File: src/rtl/adder_pkg.sv
// Shared definitions for the multicycle adder: FSM encodings, default
// geometry and the slice-counter width helper.
package adder_pkg;

    typedef enum logic [1:0] {
        IDLE = 2'd0,
        RUN  = 2'd1,
        DONE = 2'd2
    } state_t;

    localparam int DEFAULT_WIDTH = 32;
    localparam int DEFAULT_CHUNK = 8;

    // Slice counter never collapses to zero bits, even with a single slice.
    function automatic int ctr_width(input int num_slices);
        return (num_slices > 1) ? $clog2(num_slices) : 1;
    endfunction

endpackage

File: src/rtl/chunk_adder.sv
// Combinational ripple adder for one slice; also exposes the carry into the
// top bit so the caller can derive signed overflow.
module chunk_adder #(
    parameter int N = 8
) (
    input  logic [N-1:0] x,
    input  logic [N-1:0] y,
    input  logic         ci,
    output logic [N-1:0] s,
    output logic         co,
    output logic         c_msb_in
);

    logic [N:0] carry;

    assign carry[0] = ci;

    generate
        for (genvar gi = 0; gi < N; gi++) begin : g_bit
            assign s[gi]        = x[gi] ^ y[gi] ^ carry[gi];
            assign carry[gi+1]  = (x[gi] & y[gi]) | (carry[gi] & (x[gi] ^ y[gi]));
        end
    endgenerate

    assign co       = carry[N];
    assign c_msb_in = carry[N-1];

endmodule

File: src/rtl/multicycle_adder.sv
// Adds or subtracts two WIDTH-bit operands CHUNK bits per cycle, then holds
// the result and flags until the consumer takes them.
module multicycle_adder
    import adder_pkg::*;
#(
    parameter int WIDTH = DEFAULT_WIDTH,
    parameter int CHUNK = DEFAULT_CHUNK
) (
    input  logic             clk,
    input  logic             rst_n,
    input  logic             start,
    input  logic             sub,
    input  logic [WIDTH-1:0] a,
    input  logic [WIDTH-1:0] b,
    input  logic             cin,
    output logic             in_ready,
    output logic             out_valid,
    input  logic             out_ready,
    output logic [WIDTH-1:0] sum,
    output logic             cout,
    output logic             overflow,
    output logic             zero
);

    localparam int                NUM_SLICES = WIDTH / CHUNK;
    localparam int                KW         = ctr_width(NUM_SLICES);
    localparam logic [KW-1:0]     LAST_K     = KW'(NUM_SLICES - 1);
    localparam logic [WIDTH-1:0]  SLICE_MASK = {WIDTH{1'b1}} >> (WIDTH - CHUNK);

    state_t            state_reg;
    state_t            state_next;
    logic [KW-1:0]     k_reg;
    logic [WIDTH-1:0]  a_reg;
    logic [WIDTH-1:0]  b_reg;
    logic              carry_reg;
    logic [WIDTH-1:0]  sum_reg;
    logic              cout_reg;
    logic              overflow_reg;
    logic              zero_reg;

    logic              accept;
    logic              run_step;
    logic              last_slice;
    logic [31:0]       shamt;
    logic [CHUNK-1:0]  x_slice;
    logic [CHUNK-1:0]  y_slice;
    logic [CHUNK-1:0]  s_slice;
    logic              slice_co;
    logic              slice_c_msb;
    logic [WIDTH-1:0]  sum_merged;

    assign in_ready   = (state_reg == IDLE);
    assign out_valid  = (state_reg == DONE);
    assign accept     = in_ready && start;
    assign run_step   = (state_reg == RUN);
    assign last_slice = (k_reg == LAST_K);

    // Current slice is brought down to bit 0 by shifting, which keeps the
    // selection width-clean for every legal CHUNK.
    assign shamt   = 32'(k_reg) * 32'(CHUNK);
    assign x_slice = CHUNK'(a_reg >> shamt);
    assign y_slice = CHUNK'(b_reg >> shamt);

    chunk_adder #(
        .N (CHUNK)
    ) u_chunk_adder (
        .x        (x_slice),
        .y        (y_slice),
        .ci       (carry_reg),
        .s        (s_slice),
        .co       (slice_co),
        .c_msb_in (slice_c_msb)
    );

    assign sum_merged = (sum_reg & ~(SLICE_MASK << shamt)) | (WIDTH'(s_slice) << shamt);

    always_ff @(posedge clk or negedge rst_n) begin
        if (!rst_n) begin
            state_reg <= IDLE;
        end else begin
            state_reg <= state_next;
        end
    end

    always_comb begin
        state_next = state_reg;
        case (state_reg)
            IDLE:    if (start)      state_next = RUN;
            RUN:     if (last_slice) state_next = DONE;
            // A start arriving with the handshake is not seen: in_ready is low.
            DONE:    if (out_ready)  state_next = IDLE;
            default:                 state_next = IDLE;
        endcase
    end

    always_ff @(posedge clk or negedge rst_n) begin
        if (!rst_n) begin
            k_reg        <= '0;
            a_reg        <= '0;
            b_reg        <= '0;
            carry_reg    <= 1'b0;
            sum_reg      <= '0;
            cout_reg     <= 1'b0;
            overflow_reg <= 1'b0;
            zero_reg     <= 1'b0;
        end else if (accept) begin
            // Subtraction is a + ~b + 1, so cout=1 means no borrow.
            a_reg     <= a;
            b_reg     <= sub ? ~b : b;
            carry_reg <= sub ? 1'b1 : cin;
            k_reg     <= '0;
        end else if (run_step) begin
            sum_reg   <= sum_merged;
            carry_reg <= slice_co;
            k_reg     <= last_slice ? '0 : k_reg + KW'(1);
            if (last_slice) begin
                cout_reg     <= slice_co;
                overflow_reg <= slice_co ^ slice_c_msb;
                zero_reg     <= ~|sum_merged;
            end
        end
    end

    assign sum      = sum_reg;
    assign cout     = cout_reg;
    assign overflow = overflow_reg;
    assign zero     = zero_reg;

endmodule
File: config.mk
export PLATFORM = ihp-sg13g2
export DESIGN_NAME = multicycle_adder
export DESIGN_NICKNAME = d
export VERILOG_FILES = /design/src/rtl/adder_pkg.sv /design/src/rtl/chunk_adder.sv /design/src/rtl/multicycle_adder.sv
export SDC_FILE = /design/constraint.sdc
export NUM_CORES = 1
export LEC_CHECK = 0
export BUFFER_PORTS_ARGS = -buffer_cell sg13g2_buf_2
export CAP_MARGIN = 10
export CORE_UTILIZATION = 45
export CTS_CLUSTER_SIZE = 6
export DETAILED_ROUTE_END_ITERATION = 8
export PLACE_DENSITY = 0.72
export SLEW_MARGIN = 0
export SYNTH_ARGS = -nofsm -noshare
export SYNTH_HDL_FRONTEND = slang
export SYNTH_SLANG_ARGS = --single-unit
File: constraint.sdc
create_clock -name clk -period 5.1 [get_ports clk]
set_input_delay 0.51 -clock clk [delete_from_list [all_inputs] [get_ports clk]]
set_output_delay 0.51 -clock clk [all_outputs]
set_load 0.05 [all_outputs]
==> impl_metrics.csv, run 1 <==
group,metric,value,unit
clocking,clkSinkCount,104,
critical_path,critPathLaunchType,"flop",
sta,fin_setup_tns,0,ps
synth,avgSynthCellArea,19.8,µm²
clocking,cts_max_level,4,
floorplan,core,21300,µm²
grt,antenna_found_initial,0,
sta,drv_slew,0,
floorplan,die_area,33700,µm²
layout,nFillCells,1144,
critical_path,required,5270,ps
drt,first_pass_iters,4,
critical_path,r2r_end,"zero",
synth,synth_area,9940,µm²
layout,n_antenna_cell,0,
sta,setup_viol,0,
critical_path,cpPeakStageDelay,390,ps
layout,syn_to_final_growth,17.4,%
sta,hold_violations,0,
placement,gp_congestion,0.532,
critical_path,critPathTopFamily,"compound AO/OA/AOI/OAI gates",
synth,ys_seq_elements,104,
grt,grt_pass1_vias,4412,
min_path,hp-start,"b_reg[1]",
clocking,cts_root_buf,"buf_8",
min_path,holdPathEnd,"b_reg[1]",
drt,num_vias,4197,
layout,drive_above_1_share,0.191,
clocking,cts_tree,"done",
sta,min_period,2700,ps
layout,fin_cells,648,
drt,antenna_left,0,
clocking,cts_resized,0,
critical_path,worstPathArrival,2870,ps
status,status,"finished with violations",
critical_path,path_cells,"buf_1 > buf_1 > mux4_1 > a22oi_1 > a221oi_1 > nor4_2 > xnor2_1 > a21o_1 > nand4_1 > a221oi_1",
synth,synth_area_leaders,"dfrbpq_1 (51%), mux2_1 (9.9%), mux4_1 (6.1%)",
min_path,hold_path_class,"flop to flop",
synth,synthCells,503,
synth,ys_seq_area_frac,0.512,
critical_path,r2r-start,"k_reg[0]",
clocking,holdBufCountCts,0,
drt,avgViaCountPerCell,6.48,
drt,drt_iter0_markers,235,
floorplan,nWellTaps,0,
layout,layout_common_cells,"buf_2 (106), dfrbpq_1 (104), nand2_1 (67)",
status,violations,"max-fanout violations",
critical_path,r2r_slack,2400,ps
clocking,clkLatencyLatePin,300,ps
placement,portBuffers,106,
grt,grt_overflow,0,
critical_path,r2r_cells,10,
synth,yosys_warnings,1,
sta,fmax,371,MHz
synth,synth.top_cell.area_share,0.512,
floorplan,num_rows,38,
min_path,whs_path_depth,2,
sta,finClkSkew,15.6,ps
drt,topRoutingLayerUsed,"Metal5",
sta,rsz0062_at_grt,"no",
sta,drv_fanout,1,
clocking,clk_pin_slew,30,ps
floorplan,pin_count,107,
synth,synth_top_area_cell,"dfrbpq_1",
clocking,clock_path_buffers,2,
sta,worst_pin_slew,345,ps
layout,nets,712,
floorplan,die_y,184,µm
clocking,cts_setup_buffers,0,
critical_path,crit_fanout,8,
synth,synth.net_count,573,
synth,synth_flop_cell,"dfrbpq_1",
placement,post-dp-hpwl,15400,µm
drt,drc_errors,0,
critical_path,slowest_stage,"mux4_1",
drt,wl_metal2,9470,µm
critical_path,crit_type,"flop to flop",
sta,slew_headroom,0.862,
grt,grt_max_degree,17,
drt,wl_metal3,9160,µm
clocking,cts_buffers,17,
critical_path,end_kind,"flop",
drt,wl_per_cell,29.7,µm
flow_run,drv_cap,0,
sta,fin_crit_sh,0.529,
grt,track_usage,0.0778,
floorplan,start_util,0.467,
layout,final_common_cell,"buf_2",
placement,place_inst,623,
drt,finalWirelength,19200,µm
critical_path,path_buf_inv,2,
drt,wl_metal4,579,µm
grt,grt_pass1_wl,29800,µm
floorplan,die_width,184,µm
synth,ys_types,32,
final cells by class:
cell class,count,area (µm²),area share
clock buffers,17,749,0.0642
clock inverters,8,43.5,0.00373
inverters,10,54.4,0.00466
multi-input cells,353,4410,0.378
flip-flops and latches,104,5090,0.436
repair buffers,156,1320,0.113
worst max path at each step:
| stage | startpoint | to | slack (ps) | depth (start not counted) |
|---|---|---|---|---|
| floorplan | k_reg[1] | zero | 3300 | 11 |
| global placement | k_reg[0] | zero | 2610 | 10 |
| detailed placement | k_reg[0] | zero | 2460 | 10 |
| CTS | k_reg[0] | zero | 2450 | 10 |
| global route | k_reg[0] | zero | 2200 | 10 |
| finish | k_reg[0] | zero | 2400 | 10 |
cells in the mapped netlist (3+ instances only):
cell	number
nand3_1	11
xnor2_1	42
xor2_1	4
nor2_1	17
inv_1	10
mux4_1	16
a221oi_1	8
a21oi_1	10
nand2_1	67
nand2b_1	5
o21ai_1	62
dfrbpq_1	104
a22oi_1	5
mux2_1	54
and3_1	4
a21o_1	7
buf_1	26
and2_1	5
or2_1	5
buf_4	3
nand4_1	6
nor4_1	8
buf_2	4
nor3_1	8
tightest hold or removal path: stages (launching register included):
cell and delay, ps:
dfrbpq_1 180, nand2_1 40, o21ai_1 40
cell families after synthesis:
family / synth area share
compound gates: 0.0918
xor+xnor: 0.0671
buf+inv: 0.0440
flops: 0.512
mux: 0.160
simple gates: 0.125
layer usage:
metal,up-vias,global-route usage
Metal4,2,0
Metal3,98,0.131
Metal5,-,0
Metal1,2157,-
Metal2,1940,0.186
metrics by stage:
| stage | instance area (µm²) | util | hold slack [ps] | setup WS [ps] |
|---|---|---|---|---|
| CTS | 11700 | 0.548 | 284 | 2450 |
| global placement | 10900 | 0.511 | 275 | 2610 |
| detailed placement | 10900 | 0.511 | 276 | 2460 |
| floorplan | 9940 | - | 262 | 3300 |
| global route | 11700 | 0.548 | 299 | 2200 |
| finish | 11700 | 0.548 | 284 | 2400 |
Power of run 1 is left out: the tool's default activity adds up to more than one toggle a clock period on the data nets, which glitch-free logic cannot reach.
==> run 2: changes to the inputs <==
==> constraint.sdc (replaced) <==
create_clock -name clk -period 2.5 [get_ports clk]
set_input_delay 0.25 -clock clk [delete_from_list [all_inputs] [get_ports clk]]
set_output_delay 0.25 -clock clk [all_outputs]
set_load 0.05 [all_outputs]
==> impl_metrics.csv, run 2 (synthesized netlist as in run 1, its figures left out) <==
group,metric,value,unit
status,status,"finished with violations",
status,violations,"max-fanout violations",
floorplan,die_width,184,µm
drt,drc_errors,0,
placement,gp_congestion,0.529,
clocking,cts_max_level,4,
sta,fmax,430,MHz
grt,grt_overflow,0,
sta,setup_viol,0,
min_path,hold_path_class,"primary input to flop",
layout,nets,716,
drt,drt_iter0_markers,243,
layout,fin_cells,652,
layout,syn_to_final_growth,17.8,%
clocking,clkLatencyLatePin,290,ps
sta,worst_slack,174,ps
layout,final_common_cell,"buf_2",
sta,min_period,2330,ps
sta,hold_violations,0,
drt,wl_metal2,9970,µm
grt,antenna_found_initial,0,
layout,drive_above_1_share,0.193,
placement,place_ws,173,ps
critical_path,r2r_slack,170,ps
drt,finalWirelength,20000,µm
critical_path,crit_type,"flop to flop",
clocking,cts_buffers,17,
critical_path,cpPeakStageDelay,380,ps
critical_path,critPathTopFamily,"simple AND/OR/NAND/NOR gates",
sta,holdWs,152,ps
drt,wl_metal4,874,µm
critical_path,crit_fanout,8,
floorplan,pin_count,107,
sta,fin_crit_sh,0.931,
clocking,cts_resized,0,
clocking,cts_root_buf,"buf_8",
placement,post-dp-hpwl,15800,µm
placement,portBuffers,106,
sta,drv_fanout,1,
critical_path,end_kind,"flop",
clocking,clkSinkCount,104,
drt,wl_per_cell,30.6,µm
clocking,clk_pin_slew,30,ps
critical_path,path_buf_inv,2,
sta,finClkSkew,3.40,ps
floorplan,core,21300,µm²
sta,worst_pin_slew,413,ps
floorplan,num_rows,38,
critical_path,critPathLaunchType,"flop",
grt,track_usage,0.0807,
drt,antenna_left,0,
drt,wl_metal3,9120,µm
sta,rsz0062_at_grt,"no",
critical_path,slowest_stage,"dfrbpq_1",
layout,layout_common_cells,"buf_2 (107), dfrbpq_1 (104), nand2_1 (67)",
placement,place_inst,626,
min_path,whs_path_depth,2,
grt,grt_pass1_wl,31100,µm
critical_path,r2r-start,"k_reg[1]",
grt,grt_pass1_vias,4424,
floorplan,die_y,184,µm
critical_path,worstPathArrival,2480,ps
drt,avgViaCountPerCell,6.54,
floorplan,start_util,0.467,
clocking,clock_path_buffers,2,
floorplan,die_area,33700,µm²
critical_path,cp_common_cell,"buf_1",
min_path,hp-start,"a[14]",
grt,grt_max_degree,17,
critical_path,r2r_end,"zero",
critical_path,r2r_cells,10,
critical_path,required,2650,ps
sta,drv_slew,0,
sta,fin_setup_tns,0,ps
clocking,cts_tree,"done",
critical_path,path_cells,"buf_1 > mux4_1 > o21ai_1 > buf_1 > nand3_1 > nand2_1 > a22oi_1 > nor4_1 > nand4_1 > a221oi_1",
floorplan,nWellTaps,0,
min_path,holdPathEnd,"a_reg[14]",
drt,num_vias,4265,
sta,slew_headroom,0.835,
drt,first_pass_iters,4,
layout,n_antenna_cell,0,
flow_run,drv_cap,0,
-- run 2: timing repair --
item | in CTS | in global routing
setup buffers | 0 | 1
hold buffers | 0 | 0
endpoints found under the setup margin | 0 | 1
-- run 2: how the worst max path moves through the flow --
| stage | from | endpoint | cells past startpoint |
|---|---|---|---|
| 2_1_floorplan | k_reg[1] | zero | 11 |
| 3_3_place_gp | k_reg[1] | zero | 9 |
| 3_5_place_dp | k_reg[1] | zero | 9 |
| 4_1_cts | k_reg[1] | zero | 9 |
| 5_1_grt | k_reg[1] | zero | 9 |
| 6_report | k_reg[1] | zero | 10 |
-- run 2: area by class of cell --
cell class	count	area (µm²)
clock buffer	17	749
clock inverter	8	43.5
fill	1131	9590
inverter	10	54.4
multi-input combinational	353	4410
sequential	104	5090
timing repair buffer	160	1360
-- run 2: per-layer routing --
metal   global-route usage  part of all wire
Metal2               0.199              0.50
Metal3               0.130              0.46
Metal4             0.00133             0.044
Metal5                   0           0.00030
-- run 2: metrics by stage --
stage	instance area, µm²	utilization
floorplan	9940	-
global placement	10900	0.512
detailed placement	10900	0.512
CTS	11700	0.550
global route	11700	0.550
finish	11700	0.550
-- run 2: worst register-to-register path, stage delays in order, from the launching register on --
cell and delay [ps]:
dfrbpq_1 380, buf_1 230, mux4_1 250, o21ai_1 260, buf_1 190, nand3_1 180, nand2_1 140, a22oi_1 90
nor4_1 180, nand4_1 150, a221oi_1 130
Power of run 2 is left out for the same reason.
==> run 3: changes to the inputs <==
--- a/config.mk
+++ b/config.mk
@@ -7,9 +7,11 @@
 export LEC_CHECK = 0
 export BUFFER_PORTS_ARGS = -buffer_cell sg13g2_buf_2
 export CAP_MARGIN = 10
+export CORE_ASPECT_RATIO = 1.4
 export CORE_UTILIZATION = 45
 export CTS_CLUSTER_SIZE = 6
 export DETAILED_ROUTE_END_ITERATION = 8
+export GPL_TIMING_DRIVEN = 0
 export PLACE_DENSITY = 0.72
 export SLEW_MARGIN = 0
 export SYNTH_ARGS = -nofsm -noshare
==> impl_metrics.csv, run 3 (synthesized netlist as in run 1, its figures left out) <==
group,metric,value,unit
status,status,"finished with violations",
critical_path,critPathLaunchType,"flop",
sta,worst_pin_slew,406,ps
drt,finalWirelength,22000,µm
drt,antenna_left,0,
clocking,holdBufCountCts,0,
clocking,clock_path_buffers,2,
floorplan,nWellTaps,0,
clocking,cts_root_buf,"buf_8",
sta,holdWs,138,ps
sta,finClkSkew,13.9,ps
placement,gp_congestion,0.547,
layout,postLayoutCellArea,12100,µm²
grt,grt_pass1_vias,4475,
clocking,cts_max_level,4,
sta,setup_viol,0,
sta,slew_headroom,0.838,
sta,drv_slew,0,
clocking,cts_buffers,17,
flow_run,drv_cap,0,
layout,nets,748,
sta,drv_fanout,1,
sta,rsz0062_at_grt,"no",
drt,drt_iter0_markers,299,
drt,first_pass_iters,4,
grt,antenna_found_initial,0,
layout,n_antenna_cell,0,
sta,fin_setup_tns,0,ps
placement,post-dp-hpwl,17600,µm
floorplan,die_width,161,µm
critical_path,worstPathArrival,2480,ps
grt,track_usage,0.0882,
status,violations,"max-fanout violations",
clocking,clkSinkCount,104,
sta,min_period,2320,ps
critical_path,path_cells,"buf_16 > buf_4 > mux4_1 > o21ai_1 > buf_8 > buf_1 > a21o_1 > a221oi_1 > buf_2 > xnor2_1 > nor4_2 > nand4_1 > a221oi_1",
critical_path,path_buf_inv,5,
layout,drive_above_1_share,0.206,
critical_path,end_kind,"flop",
grt,grt_pass1_wl,33200,µm
drt,wl_per_cell,32.2,µm
critical_path,cp_common_cell,"a221oi_1",
sta,fmax,431,MHz
floorplan,pin_count,107,
critical_path,critPathTopFamily,"buffers and inverters",
drt,num_vias,4395,
floorplan,die_area,33900,µm²
placement,portBuffers,105,
floorplan,start_util,0.457,
critical_path,crit_type,"flop to flop",
sta,hold_violations,0,
sta,fin_crit_sh,0.929,
critical_path,crit_fanout,8,
grt,grt_overflow,0,
layout,final_common_cell,"buf_2",
clocking,clk_pin_slew,30,ps
layout,nFillCells,1147,
floorplan,num_rows,46,
clocking,cts_tree,"done",
critical_path,cpPeakStageDelay,250,ps
critical_path,required,2650,ps
drt,avgViaCountPerCell,6.43,
clocking,clkLatencyLatePin,300,ps
min_path,hold_path_class,"primary input to flop",
layout,syn_to_final_growth,21.6,%
critical_path,slowest_stage,"dfrbpq_1",
floorplan,die_y,211,µm
grt,grt_max_degree,17,
layout,layout_common_cells,"buf_2 (113), dfrbpq_1 (104), buf_1 (72)",
floorplan,core,21800,µm²
placement,dpl-instance-area,11200,µm²
drt,drc_errors,0,
-- run 3: changes by cell type in the layout (fill, tap and decap cells not counted) --
cell,change
buf_16,+2
nor2_2,+2
buf_8,+1
nor2_1,-2
nor4_2,+1
buf_2,+6
buf_1,+20
buf_4,+3
nor4_1,-1
-- run 3: path summary, 6_finish.rpt --
kind,start,endpoint,slack (ps),cells after the start
max,k_reg[1],zero,180,13
min in group asynchronous,rst_n,sum[7],340,2
min,a[9],a_reg[9],140,2
min reg2reg,b_reg[27],b_reg[27],280,2
max in group asynchronous,rst_n,sum[12],1550,5
max reg2reg,k_reg[1],zero,180,13
-- run 3: layout make-up --
| cell class | instances | area, µm² | share of cell area |
|---|---|---|---|
| Clock buffer | 17 | 749 | 0.0620 |
| Buffer | 36 | 383 | 0.0317 |
| Clock inverter | 8 | 43.5 | 0.00360 |
| Inverter | 10 | 54.4 | 0.00450 |
| Timing Repair Buffer | 156 | 1340 | 0.111 |
| Multi-Input combinational cell | 353 | 4430 | 0.366 |
| Sequential cell | 104 | 5090 | 0.421 |
-- run 3: what timing repair did --
item                       CTS  global route
pin swaps                    1             2
setup endpoints to repair   13             7
resized for setup            4             4
setup buffers                1             5
gates cloned                 0             0
-- run 3: per-layer routing --
metal / up-vias / wire length [µm] / track usage
Metal5: - / 3 / 0
Metal1: 2236 / - / -
Metal4: 2 / 776 / 0.00146
Metal2: 2044 / 12500 / 0.242
Metal3: 113 / 8810 / 0.123
-- run 3: worst reg2reg max path: stages, from the launching register on --
cell,delay [ps]
dfrbpq_1,250
buf_16,110
buf_4,150
mux4_1,210
o21ai_1,150
buf_8,110
buf_1,160
a21o_1,180
a221oi_1,80
buf_2,110
xnor2_1,140
nor4_2,190
nand4_1,160
a221oi_1,150
-- run 3: metrics by stage --
step / util / setup slack, ps / instances
final: 0.555 / 178 / 684
after global routing: 0.555 / 34.7 / 684
after CTS: 0.552 / 21.1 / 679
after detailed placement: 0.515 / -214 / 653
after global placement: 0.500 / 366 / 608
after floorplan: - / 701 / 503
Power of run 3 is left out for the same reason.
